[src/rtl/display_pkg.sv]
// Shared constants for the multiplexed seven-segment driver: glyph codes,
// code/segment widths and the active-high segment table ({a,b,c,d,e,f,g}).
package display_pkg;

    localparam int unsigned CODE_W = 5;
    localparam int unsigned SEG_W  = 7;

    localparam logic [CODE_W-1:0] GLYPH_BLANK = 5'h10;
    localparam logic [CODE_W-1:0] GLYPH_C     = 5'h11;
    localparam logic [CODE_W-1:0] GLYPH_E     = 5'h12;
    localparam logic [CODE_W-1:0] GLYPH_L     = 5'h13;
    localparam logic [CODE_W-1:0] GLYPH_P     = 5'h14;
    localparam logic [CODE_W-1:0] GLYPH_DASH  = 5'h15;
    localparam logic [CODE_W-1:0] GLYPH_R     = 5'h16;
    localparam logic [CODE_W-1:0] GLYPH_O     = 5'h17;

    // Index = glyph code; 0x18..0x1F are reserved and render blank.
    localparam logic [SEG_W-1:0] SEG_TABLE [32] = '{
        7'h7E, 7'h30, 7'h6D, 7'h79, 7'h33, 7'h5B, 7'h5F, 7'h70,
        7'h7F, 7'h7B, 7'h77, 7'h1F, 7'h4E, 7'h3D, 7'h4F, 7'h47,
        7'h00, 7'h4E, 7'h4F, 7'h0E, 7'h67, 7'h01, 7'h05, 7'h1D,
        7'h00, 7'h00, 7'h00, 7'h00, 7'h00, 7'h00, 7'h00, 7'h00
    };

endpackage

[src/rtl/glyph_rom.sv]
// Combinational glyph code to active-high segment lookup.
module glyph_rom
    import display_pkg::*;
(
    input  logic [CODE_W-1:0] i_code,
    output logic [SEG_W-1:0]  o_seg_c
);

    assign o_seg_c = SEG_TABLE[i_code];

endmodule

[src/rtl/display_multiplexado.sv]
// Time-multiplexed N-digit seven-segment driver with frame-atomic code updates.
// Optional per-digit blinking is built when DISPLAY_BLINK_EN is defined.
module display_multiplexado
    import display_pkg::*;
#(
    parameter int unsigned N_DIGITS     = 4,
    parameter int unsigned PRESCALE     = 50000,
    parameter int unsigned BLINK_FRAMES = 64,
    parameter int unsigned ACTIVE_LOW   = 1
) (
    input  logic                       clock,
    input  logic                       reset_n,
    input  logic [CODE_W*N_DIGITS-1:0] codes,
    input  logic                       load,
    input  logic [N_DIGITS-1:0]        blink_mask,
    output logic [SEG_W-1:0]           seg,
    output logic [N_DIGITS-1:0]        an,
    output logic                       frame_done
);

    localparam int unsigned PCNT_W = $clog2(PRESCALE);
    localparam int unsigned IDX_W  = (N_DIGITS > 1) ? $clog2(N_DIGITS) : 1;
    localparam int unsigned BUF_W  = CODE_W * N_DIGITS;

    // Inactive levels double as XOR masks that apply the pin polarity.
    localparam logic [SEG_W-1:0]    SEG_OFF = {SEG_W{ACTIVE_LOW != 0}};
    localparam logic [N_DIGITS-1:0] AN_OFF  = {N_DIGITS{ACTIVE_LOW != 0}};

    logic [PCNT_W-1:0]   r_pcnt,       w_pcnt_nxt;
    logic [IDX_W-1:0]    r_idx,        w_idx_nxt;
    logic [BUF_W-1:0]    r_pending,    w_pending_nxt;
    logic [BUF_W-1:0]    r_active,     w_active_nxt;
    logic                r_pend_valid, w_pend_valid_nxt;
    logic [SEG_W-1:0]    r_seg,        w_seg_nxt;
    logic [N_DIGITS-1:0] r_an,         w_an_nxt;
    logic                r_frame_done;

    logic                w_tc;
    logic                w_wrap;
    logic                w_blank;
    logic [CODE_W-1:0]   w_code;
    logic [SEG_W-1:0]    w_seg_c;
    logic [N_DIGITS-1:0] w_onehot;

    assign w_tc     = (r_pcnt == PCNT_W'(PRESCALE - 1));
    assign w_wrap   = w_tc && (r_idx == IDX_W'(N_DIGITS - 1));
    assign w_code   = CODE_W'(r_active >> (CODE_W * r_idx));
    assign w_onehot = N_DIGITS'(1) << r_idx;

    glyph_rom u_glyph_rom (
        .i_code  (w_code),
        .o_seg_c (w_seg_c)
    );

    // Scan counters, double buffer and output stage next-state.
    always_comb begin
        w_pcnt_nxt       = w_tc ? '0 : r_pcnt + PCNT_W'(1);
        w_idx_nxt        = r_idx;
        w_pending_nxt    = r_pending;
        w_active_nxt     = r_active;
        w_pend_valid_nxt = r_pend_valid;

        if (w_tc) begin
            w_idx_nxt = w_wrap ? '0 : r_idx + IDX_W'(1);
        end

        // A load landing on the boundary bypasses pending entirely.
        if (load && w_wrap) begin
            w_active_nxt     = codes;
            w_pend_valid_nxt = 1'b0;
        end else if (load) begin
            w_pending_nxt    = codes;
            w_pend_valid_nxt = 1'b1;
        end else if (w_wrap && r_pend_valid) begin
            w_active_nxt     = r_pending;
            w_pend_valid_nxt = 1'b0;
        end

        w_seg_nxt = w_blank ? SEG_OFF : (w_seg_c ^ SEG_OFF);
        w_an_nxt  = w_onehot ^ AN_OFF;
    end

    always_ff @(posedge clock or negedge reset_n) begin
        if (!reset_n) begin
            r_pcnt       <= '0;
            r_idx        <= '0;
            r_pending    <= {N_DIGITS{GLYPH_BLANK}};
            r_active     <= {N_DIGITS{GLYPH_BLANK}};
            r_pend_valid <= 1'b0;
            r_seg        <= SEG_OFF;
            r_an         <= AN_OFF;
            r_frame_done <= 1'b0;
        end else begin
            r_pcnt       <= w_pcnt_nxt;
            r_idx        <= w_idx_nxt;
            r_pending    <= w_pending_nxt;
            r_active     <= w_active_nxt;
            r_pend_valid <= w_pend_valid_nxt;
            r_seg        <= w_seg_nxt;
            r_an         <= w_an_nxt;
            r_frame_done <= w_wrap;
        end
    end

`ifdef DISPLAY_BLINK_EN
    localparam int unsigned FCNT_W = $clog2(BLINK_FRAMES) + 1;

    logic [FCNT_W-1:0] r_fcnt,  w_fcnt_nxt;
    logic              r_phase, w_phase_nxt;

    // Blink phase flips once every BLINK_FRAMES frame boundaries.
    always_comb begin
        w_fcnt_nxt  = r_fcnt;
        w_phase_nxt = r_phase;
        if (w_wrap) begin
            if (r_fcnt == FCNT_W'(BLINK_FRAMES - 1)) begin
                w_fcnt_nxt  = '0;
                w_phase_nxt = ~r_phase;
            end else begin
                w_fcnt_nxt = r_fcnt + FCNT_W'(1);
            end
        end
    end

    always_ff @(posedge clock or negedge reset_n) begin
        if (!reset_n) begin
            r_fcnt  <= '0;
            r_phase <= 1'b0;
        end else begin
            r_fcnt  <= w_fcnt_nxt;
            r_phase <= w_phase_nxt;
        end
    end

    assign w_blank = r_phase & blink_mask[r_idx];
`else
    logic w_unused_blink;

    assign w_blank        = 1'b0;
    assign w_unused_blink = ^blink_mask;
`endif

    assign seg        = r_seg;
    assign an         = r_an;
    assign frame_done = r_frame_done;

endmodule

[config.mk]
export PLATFORM = ihp-sg13g2
export DESIGN_NAME = display_multiplexado
export DESIGN_NICKNAME = d
export VERILOG_FILES = /design/src/rtl/display_pkg.sv /design/src/rtl/glyph_rom.sv /design/src/rtl/display_multiplexado.sv
export SDC_FILE = /design/constraint.sdc
export NUM_CORES = 1
export LEC_CHECK = 0
export BUFFER_PORTS_ARGS = -buffer_cell sg13g2_buf_2
export CORE_MARGIN = 20
export CORE_UTILIZATION = 30
export CTS_BUF_LIST = sg13g2_buf_8
export DETAILED_ROUTE_END_ITERATION = 7
export GPL_TIMING_DRIVEN = 0
export PLACE_DENSITY = 0.51
export SLEW_MARGIN = 10
export SYNTH_ARGS = -nofsm -noshare
export SYNTH_HDL_FRONTEND = slang
export SYNTH_SLANG_ARGS = --single-unit
[constraint.sdc]
create_clock -name clock -period 1.8 [get_ports clock]
set_clock_uncertainty 0.15 [all_clocks]
set_input_delay 0.09 -clock clock [delete_from_list [all_inputs] [get_ports clock]]
set_output_delay 0.09 -clock clock [all_outputs]
set_load 0.02 [all_outputs]
[Word level (Yosys, flattened, before mapping)]
Memories as Yosys holds them, arrays and structs flattened.
Index checks and enable logic that the tools add are counted.
Storage, ports and cells
  register bits: 71
  ROM bits: 224
  input bits: 27
  output and inout bits: 12
  logic and storage cells: 39
  memories: 1
Cells by class
  $add $sub $neg: 2
  $mul: 1
  order comparisons: 1
  equality and inequality tests: 3
  shift operators: 2
  multiplexer cells: 10
  bitwise logic cells: 4
  reductions and logical operators: 7
Memories
  (no name shown): words 32, width 7, rd ports 1, clocked after Yosys merged registers in 0, wr ports 0, line glyph_rom.sv:9  | assign o_seg_c = SEG_TABLE[i_code];
Operators by type and width (number)
  20-bit two-way mux: 3
  20-bit by 5-bit >> shifter with 5-bit output: 1
  16-bit by 1-bit adder with 16-bit output, second input constant: 1
  16-bit == test, second input constant: 1
  16-bit two-way mux: 1
  7-bit two-way mux: 2
  7-bit NOT: 1
  6-bit greater-or-equal comparator, second input constant: 1
  5-bit NOT with 6-bit output: 1
  3-bit by 2-bit multiplier with 5-bit output, first input constant: 1
  4-bit NOT: 1
  2-bit AND reduction: 2
  1-bit by 2-bit left shift with 4-bit output, first input constant: 1
  1-bit logical AND: 3
  1-bit two-way mux: 3
  3-bit nonzero test: 1
  2-bit by 1-bit adder with 2-bit output, second input constant: 1
  2-bit == test, second input constant: 1
  2-bit two-way mux: 1
  2-bit by 1-bit != test with 1-bit output, second input constant: 1
  2-bit nonzero test: 1
  1-bit NOT: 1

[Longest topological paths before layout]
Gate-level depths: netlist of run 1.
  word-level depth: 7
  gate-level depth with buffers: 8
  depth with buffers taken out: 5

[Hierarchy]
A second synthesis of run 1 with hierarchy kept.
Unflattened totals
  cells, all modules: 346
  area, all modules: 6495.2 um2
By module, submodules not included
  display_multiplexado: times used 1, cells each 286, area an instance 5835.0 um2, seq. area each 3478.2 um2
  glyph_rom: times used 1, cells each 60, area an instance 660.2 um2, seq. area each 0.0 um2

[Worst setup path after synthesis of run 1]
Ideal clock, no wire load.
  path kind: flip-flop to flip-flop
  start: register r_pcnt[0]
  end: register r_pcnt[14]
  library setup time: 122 ps
  arrival: 1082 ps
  data required time: 1528 ps
  setup slack: 446 ps
  cell stages (with the launch flop): 6
  path buffers: 0
  clock period less this slack: 1354 ps
  cell sequence: dfrbpq_1 > nand4_1 > nor4_2 > nand4_1 > xor2_1 > nor2_2
Between the ends
  cells in the longest elaborated chain, start to end: 2
Ends and longest elaborated chain
  start, declared: line display_multiplexado.sv:29  | logic [PCNT_W-1:0] r_pcnt, w_pcnt_nxt;
  start signal, assigned: line display_multiplexado.sv:94  | r_pcnt <= w_pcnt_nxt;
  16-bit by 1-bit adder with 16-bit output or 16-bit == test (tied branches): line display_multiplexado.sv:57, display_multiplexado.sv:45
  16-bit two-way mux *: line display_multiplexado.sv:57  | w_pcnt_nxt = w_tc ? '0 : r_pcnt + PCNT_W'(1);
  named net w_pcnt_nxt[14]: line display_multiplexado.sv:29
Mark *: on every way through the listed nets, which the timed path passes. The rest lies on a longest branch.
A chain may end at the register's enable or synchronous reset.

[Worst setup path in the final report of run 1]
  start: register r_idx[0]
  end: register r_seg[1], in the netlist seg[1]
Between the ends
  cells in the longest elaborated chain, start to end: 7
Ends and longest elaborated chain
  start, declared: line display_multiplexado.sv:30  | logic [IDX_W-1:0] r_idx, w_idx_nxt;
  start signal, assigned: line display_multiplexado.sv:95  | r_idx <= w_idx_nxt;
  3-bit by 2-bit multiplier with 5-bit output: line display_multiplexado.sv:47  | assign w_code = CODE_W'(r_active >> (CODE_W * r_idx));
  20-bit by 5-bit >> shifter with 5-bit output: line display_multiplexado.sv:47
  5-bit NOT with 6-bit output (implied by the code): line glyph_rom.sv:9
  memory read 32 x 7 bit
  7-bit two-way mux (implied by the code) (2 in a row): line glyph_rom.sv:9
  7-bit NOT (no source line)
  end signal, assigned: line display_multiplexado.sv:99  | r_seg <= w_seg_nxt;
  end, declared: line display_multiplexado.sv:34  | logic [SEG_W-1:0] r_seg, w_seg_nxt;
Every way passes these cells. The select of a mux whose other input is x is not followed.

==> metrics, run 1 <==
unrepaired setup endpoints after global routing false; Syn Inst Count 326; vias in the first global route 2803; maximum VDD drop 4.10 mV; Inst Count DP 388; synth unique cells 29; Yosys top cell area share 56.4%; vias per cell 5.92; Worst-path clk slew 30 ps; Placer Congestion 0.483; ys flop type dfrbpq_1; number of buffers added on ports 34; Synth Register Bits 71; filler cell count in the final layout 1260; Slew Viols, Final 0; worst skew pair latency 220 ps; vias 2576; WL Metal3 4.96 mm; Crit. End Element register; top routing layer in use Metal5; H-tree levels 4; Slew Limit Headroom 87.8%; clock tree buffer depth 2; Worst Setup Path Type register to register; Synthesis Warnings 1; status finished, violations left; Cell Count, Final, Fillers Out 435; Clock Tree Root buf_8; Final setup viols 0; TAP cells 0; drt total wl 10.9 mm; first-pass GRT wire length 17.4 mm; Initial DRC Count 97; Netlist Area Pre-Place 6160 um2; Post-DP HPWL 8.26 mm; Num CTS Buffers 17; largest net degree at the start of global routing 17; Period minus WS final 1690 ps; Critical Path Start Type register; share of cells above drive strength 1 15.9%; # clock sinks 71; post-synthesis sequential area ratio 56.4%; top-count cell post-synth dfrbpq_1; CTS tree built; area delta synth->final 21.3%; largest area contributor in the netlist dfrbpq_1; Die X 183 um; Critical Path AT 1630 ps; effective utilization at floorplan 30.8%; row cnt 37; Overflow after GRT 0; Cell Pwr Density 463 nW/um2; Nets 455; failing checks max-fanout violations; ranking of synthesized cells by area dfrbpq_1, mux2_1, o21ai_1; DRC 0; max-fanout violation count 1; max-cap viol count 0; Setup TNS 0 ps; Slew @ Worst Pin 305 ps; Critical Path RT 1740 ps; DRT Pass-1 Iters 4; Ports 39; Die ar. 33600 um2; initial antenna violation count 0; syn nets 353; routed length on Metal4 125 um; WL Metal2 5.76 mm; commonest cells in the netlist dfrbpq_1, o21ai_1, nand2_1; Fin. Hold Viols 0; diode count 0; leakage 826 nW; die span in y 183 um; crit path max fanout 8; Hold Crit Class input pin to register; core area 20000 um2; f_max 591 MHz; Syn Area/Cell 18.9 um2; Final Cycle Share 93.9%; post-route ant nets 0; Total Routing Usage GR 4.54%; WL/cell 24.9 um
[per-layer routing]
| metal | global-route usage (%) | vias to the layer above |
|---|---|---|
| Metal4 | 0 | 2 |
| Metal3 | 7.73 | 30 |
| Metal1 | - | 1379 |
| Metal2 | 10.8 | 1165 |
| Metal5 | 0 | - |
[cells by family (layout without fill, tap and decap cells)]
family                 after synthesis  count (layout)  synth area share, %
buffers and inverters               37             146                 4.12
AO/OA/AOI/OAI                       57              57                 8.83
multiplexers                        29              29                 10.2
XOR/XNOR                            16              16                 3.77
AND/OR/NAND/NOR                    116             116                 16.7
flip-flops                          71              71                 56.4
[area by class of cell]
cell class                 count  area [um2]  area share (%)
buffer                        17         145            1.94
clock buffer                  17         401            5.37
clock inverter                 9        49.0           0.656
inverter                      20         109            1.46
multi-input combinational    218        2430            32.5
sequential                    71        3480            46.6
timing repair buffer          83         860            11.5
[stage by stage]
stage	hold slack [ps]	setup slack, ps	utilization [%]	total power [W]	cell area (um2)
after CTS	24.5	49.9	37.3	0.00349	7460
final	41.5	109	37.3	0.00346	7470
after detailed placement	131	-127	33.4	0.00231	6670
after floorplan	37.0	446	-	0.00225	6160
after global placement	125	253	32.3	0.00230	6470
after global routing	32.7	2.43	37.3	0.00356	7470
[worst max-delay path: stages (launching register included)]
cell and delay, ps:
dfrbpq_1 180, buf_2 80, buf_2 170, mux4_1 320, buf_2 120, buf_1 140
nor2_1 120, nand3_1 140, o21ai_1 70, a221oi_1 60
[timing repair]
action	in CTS	in global routing
resized for setup	4	2
setup buffers	0	1
pin swaps	0	0
setup endpoints to repair	36	13
endpoints found under the hold margin	38	0
hold buffers	20	0
[registers in the layout, summed over array words and instances (netlist names)]
| name | count |
|---|---|
| frame_done | 1 |
| r_pending | 20 |
| r_active | 20 |
| an | 4 |
| r_idx | 2 |
| r_pcnt | 16 |
| seg | 7 |
| r_pend_valid | 1 |
[path summary, 6_finish.rpt]
path | startpoint | endpoint | slack [ps] | cells past startpoint
max | r_idx[0]$_DFFE_PN0P_ | seg[1]$_DFF_PN1_ | 110 | 9
min | load | r_pend_valid$_DFFE_PN0P_ | 40 | 3
max reg2reg | r_idx[0]$_DFFE_PN0P_ | seg[1]$_DFF_PN1_ | 110 | 9
min reg2reg | r_active[6]$_DFFE_PN0P_ | r_active[6]$_DFFE_PN0P_ | 130 | 2
max in group asynchronous | reset_n | r_pending[16]$_DFFE_PN0P_ | 710 | 5
min in group asynchronous | reset_n | r_pcnt[5]$_DFF_PN0_ | 150 | 3
[power by group]
group	internal [W]	switching, W
Clock	0.000701	0.000436
Sequential	0.00216	0.0000134
Combinational	0.0000838	0.0000634
Total	0.00294	0.000513
[cell usage in the layout, fill, tap and decap left out]
cell / n
xnor2_1: 10
mux4_1: 5
xor2_1: 6
nor4_2: 2
nor4_1: 2
nor2_2: 2
mux2_1: 24
nor3_1: 3
a221oi_1: 4
nand2_1: 34
buf_1: 32
or3_1: 1
nor2b_1: 5
nand4_1: 5
dfrbpq_1: 71
buf_4: 2
or2_1: 7
a21o_1: 1
nand2b_1: 23
nor2_1: 15
buf_2: 46
a21oi_1: 11
and2_1: 8
nand3_1: 5
o21ai_1: 40
and3_1: 2
buf_8: 17
dlygate4sd3_1: 20
inv_1: 29
a22oi_1: 1
and4_1: 2
No activity file was read; power rests on OpenSTA's default activity.
==> run 2: changes to the inputs <==
--- a/config.mk
+++ b/config.mk
@@ -6,7 +6,6 @@
 export NUM_CORES = 1
 export LEC_CHECK = 0
 export BUFFER_PORTS_ARGS = -buffer_cell sg13g2_buf_2
-export CORE_MARGIN = 20
 export CORE_UTILIZATION = 30
 export CTS_BUF_LIST = sg13g2_buf_8
 export DETAILED_ROUTE_END_ITERATION = 7
==> metrics, run 2 (same netlist as run 1, synthesis figures left out) <==
status finished, violations left; failing checks max-fanout violations; vias 2532; Fin. Hold Viols 0; first-pass GRT wire length 17.0 mm; Total Power 0.00345 W; vias in the first global route 2740; Inst Count DP 388; design area 7460 um2; commonest non-fill, non-tap cell in the layout dfrbpq_1; termination of the worst setup path r_active[17]$_DFFE_PN0P_; diode count 0; worst skew pair latency 230 ps; row cnt 37; max-cap viol count 0; largest net degree at the start of global routing 17; drt total wl 10.8 mm; core area 20000 um2; Critical Path Start Type register; Top Registers r_active (20), r_pending (20), r_pcnt (16); post-route ant nets 0; final worst slack 111 ps; Critical Path RT 1740 ps; Crit. End Element register; Slew Viols, Final 0; Final setup viols 0; Slew Limit Headroom 87.5%; Cell Pwr Density 462 nW/um2; maximum VDD drop 4.28 mV; vias per cell 5.83; Period minus WS final 1690 ps; Fin Hold WS 39.9 ps; Post-CTS Setup Bufs 0; P_sw 0.000506 W; number of buffers added on ports 34; Cell Count, Final, Fillers Out 434; reg-to-reg setup timing slack 110 ps; effective utilization at floorplan 30.8%; Internal 0.00294 W; DRC 0; Flop pwr share 63.0%; Placer Congestion 0.478; Critical Path AT 1630 ps; f_max 592 MHz; Clock Tree Root buf_8; Ports 39; Overflow after GRT 0; leakage 823 nW; worst reg2reg endpoint r_active[17]$_DFFE_PN0P_; DRT Pass-1 Iters 4; H-tree levels 4; Total Routing Usage GR 4.77%; WL/cell 24.8 um; dpl ws -117 ps; Worst Setup Path Type register to register; worst r2r src r_idx[1]$_DFFE_PN0P_; Hold Path Stages 3; CTS tree built; die span in y 178 um; crit path max fanout 8; Final Cycle Share 93.8%; area delta synth->final 21.1%; Initial DRC Count 80; Num CTS Buffers 17; # clock sinks 71; Die ar. 31800 um2; Hold Crit Class input pin to register; Logic pwr share 4.2%; switching share of total power 14.7%; Slew @ Worst Pin 314 ps; initial antenna violation count 0; R2R depth 10; Worst Setup SP r_idx[1]$_DFFE_PN0P_; unrepaired setup endpoints after global routing false; TAP cells 0; Post-DP HPWL 8.27 mm; Clk network pwr share 32.8%; dpl cell area 6670 um2; Die X 178 um; max-fanout violation count 1; Nets 454; share of cells above drive strength 1 15.7%; most frequent cells in the layout dfrbpq_1, buf_2, o21ai_1; Worst-path clk slew 30 ps; clock tree buffer depth 2
run 2: stage by stage:
| step | TNS [ps] | util [%] |
|---|---|---|
| CTS | 0 | 37.3 |
| global route | 0 | 37.3 |
| detailed placement | -1590 | 33.4 |
| global placement | 0 | 32.3 |
| finish | 0 | 37.3 |
| floorplan | 0 | - |
run 2: worst min path at each step:
stage	slack, ps	end	start
after floorplan	40	an[0]$_DFF_PN1_	reset_n
after global placement	120	r_active[8]$_DFFE_PN0P_	r_active[8]$_DFFE_PN0P_
after detailed placement	130	r_active[1]$_DFFE_PN0P_	r_active[1]$_DFFE_PN0P_
after CTS	30	r_pend_valid$_DFFE_PN0P_	load
after global routing	30	r_pend_valid$_DFFE_PN0P_	load
final	40	r_pend_valid$_DFFE_PN0P_	load
run 2: repair_timing:
action | 4_1_cts | 5_1_grt
pin swaps | 0 | 0
resized for setup | 4 | 1
hold buffers | 20 | 0
setup endpoints to repair | 36 | 12
endpoints found under the hold margin | 36 | 0
run 2: worst max-delay path, stage by stage, from the launching register on:
cell	delay, ps
dfrbpq_1	170
buf_4	90
buf_4	130
and2_1	130
and2_1	120
nand4_1	130
buf_2	120
buf_2	130
buf_1	110
buf_1	150
o21ai_1	120
run 2: layer usage:
metal | GRT usage (%) | vias to the layer above | wire [um]
Metal2 | 11.8 | 1122 | 5890
Metal5 | 0 | - | 0
Metal1 | - | 1376 | -
Metal4 | 0 | 0 | 94
Metal3 | 7.70 | 34 | 4780
run 2: layout make-up:
type | count | area, um2
Fill cell | 1273 | 12500
Sequential cell | 71 | 3480
Clock inverter | 9 | 49.0
Buffer | 17 | 145
Clock buffer | 17 | 401
Multi-Input combinational cell | 218 | 2430
Timing Repair Buffer | 82 | 851
Inverter | 20 | 109
run 2: power by group through the flow:
stage               clock [W]  sequential [W]  combinational, W
global placement            0         0.00219          0.000111
floorplan                   0         0.00219         0.0000609
detailed placement          0         0.00219          0.000122
finish                0.00113         0.00217          0.000146
global route          0.00122         0.00217          0.000161
CTS                   0.00116         0.00217          0.000149
==> run 3: changes to the inputs <==
--- a/config.mk
+++ b/config.mk
@@ -11,6 +11,7 @@
 export DETAILED_ROUTE_END_ITERATION = 7
 export GPL_TIMING_DRIVEN = 0
 export PLACE_DENSITY = 0.51
+export SETUP_SLACK_MARGIN = 0.2
 export SLEW_MARGIN = 10
 export SYNTH_ARGS = -nofsm -noshare
 export SYNTH_HDL_FRONTEND = slang
==> metrics, run 3 (same netlist as run 1, synthesis figures left out) <==
Crit. End Element register; Worst Setup Path Type register to register; WL/cell 24.6 um; worst path cell trace and4_2, and2_1, nand3_1, nand2_1, buf_2, buf_2, mux2_1; drt total wl 10.9 mm; vias 2590; initial antenna violation count 0; unrepaired setup endpoints after global routing false; vias per cell 5.83; Final Util 38.2%; Fin. Hold Viols 0; core area 20000 um2; Clock Tree Root buf_8; Fin Hold WS 43.6 ps; Hold Crit Class input pin to register; most frequent cells in the layout dfrbpq_1, buf_2, o21ai_1; CTS tree built; failing checks max-fanout violations; Post-DP HPWL 8.27 mm; effective utilization at floorplan 30.8%; area delta synth->final 23.9%; Critical Path RT 1750 ps; DRC 0; CP most frequent cell buf_2; share of cells above drive strength 1 19.4%; Nets 464; status finished, violations left; crit path max fanout 8; Worst Setup SP r_pcnt[0]$_DFF_PN0_; first-pass GRT wire length 17.2 mm; Initial DRC Count 105; # clock sinks 71; diode count 0; Final setup viols 0; Total Routing Usage GR 4.83%; slowest CP cell dfrbpq_1; slowest cell delay on critical path 240 ps; max-cap viol count 0; routed length on Metal4 180 um; f_max 663 MHz; CP bufs+invs 2; Final Cycle Share 83.8%; Slew Viols, Final 0; DRT Pass-1 Iters 4; maximum VDD drop 4.22 mV; largest net degree at the start of global routing 17; leakage 814 nW; clock tree buffer depth 2; commonest non-fill, non-tap cell in the layout dfrbpq_1; die span in y 178 um; Placer Congestion 0.478; Slew @ Worst Pin 296 ps; Num CTS Buffers 17; Period minus WS final 1510 ps; Die X 178 um; post-route ant nets 0; Die ar. 31800 um2; Ports 39; Hold Crit Start load; Critical Path Start Type register; vias in the first global route 2768; number of buffers added on ports 34; WL Metal2 5.90 mm; row cnt 37; worst r2r src r_pcnt[0]$_DFF_PN0_; Cell Pwr Density 452 nW/um2; Crit path max-delay family simple AND/OR/NAND/NOR gates; max-fanout violation count 1; WL Metal3 4.84 mm; Critical Path AT 1460 ps; Overflow after GRT 0; Top Registers r_active (20), r_pending (20), r_pcnt (16); Slew Limit Headroom 88.2%; worst skew pair latency 220 ps; TAP cells 0; H-tree levels 4; Worst-path clk slew 30 ps
## run 3: worst register-to-register path, delay by kind of cell (launching register included)
| family | cells | stage delay, ps |
|---|---|---|
| simple gates | 4 | 500 |
| flops | 1 | 240 |
| mux | 1 | 190 |
| buf+inv | 2 | 290 |
## run 3: where the power goes
group | total (W) | switching, W | internal (W)
Combinational | 0.000147 | 0.0000626 | 0.0000842
Clock | 0.00113 | 0.000427 | 0.000701
Sequential | 0.00217 | 0.0000146 | 0.00216
Total | 0.00345 | 0.000504 | 0.00294
## run 3: what timing repair did
action | 4_1_cts | 5_1_grt
pin swaps | 1 | 5
resized for setup | 16 | 16
endpoints found under the hold margin | 36 | 0
hold buffers | 20 | 0
setup buffers | 3 | 7
setup endpoints to repair | 43 | 35
## run 3: path summary, 6_finish.rpt
| check | to | slack [ps] | cells past startpoint |
|---|---|---|---|
| min in group asynchronous | seg[6]$_DFF_PN1_ | 190 | 3 |
| hold / removal | r_pend_valid$_DFFE_PN0P_ | 40 | 3 |
| max in group asynchronous | r_active[3]$_DFFE_PN0P_ | 680 | 5 |
| hold reg to reg | r_active[1]$_DFFE_PN0P_ | 130 | 2 |
| setup / recovery | r_pending[17]$_DFFE_PN0P_ | 290 | 7 |
| setup reg to reg | r_pending[17]$_DFFE_PN0P_ | 290 | 7 |
## run 3: metal layers
metal   global-route usage, %  up-vias  part of all wire [%]
Metal1                      -     1395                     -
Metal5                      0        -                     0
Metal4                      0        0                   1.6
Metal3                   7.70       37                    44
Metal2                   12.1     1158                    54
## run 3: metrics by stage
| step | cells | worst slack (ps) | power (W) | area [um2] | TNS, ps |
|---|---|---|---|---|---|
| after detailed placement | 388 | -117 | 0.00231 | 6670 | -1590 |
| after global routing | 444 | 208 | 0.00356 | 7630 | 0 |
| after floorplan | 326 | 446 | 0.00225 | 6160 | 0 |
| after CTS | 437 | 197 | 0.00348 | 7510 | 0 |
| final | 444 | 291 | 0.00345 | 7630 | 0 |
| after global placement | 360 | 257 | 0.00230 | 6470 | 0 |
## run 3: area by class of cell
class	instances	area (um2)
fill	1273	12400
sequential	71	3480
timing repair buffer	92	1000
clock inverter	9	49.0
inverter	20	109
buffer	17	147
clock buffer	17	401
multi-input combinational	218	2440
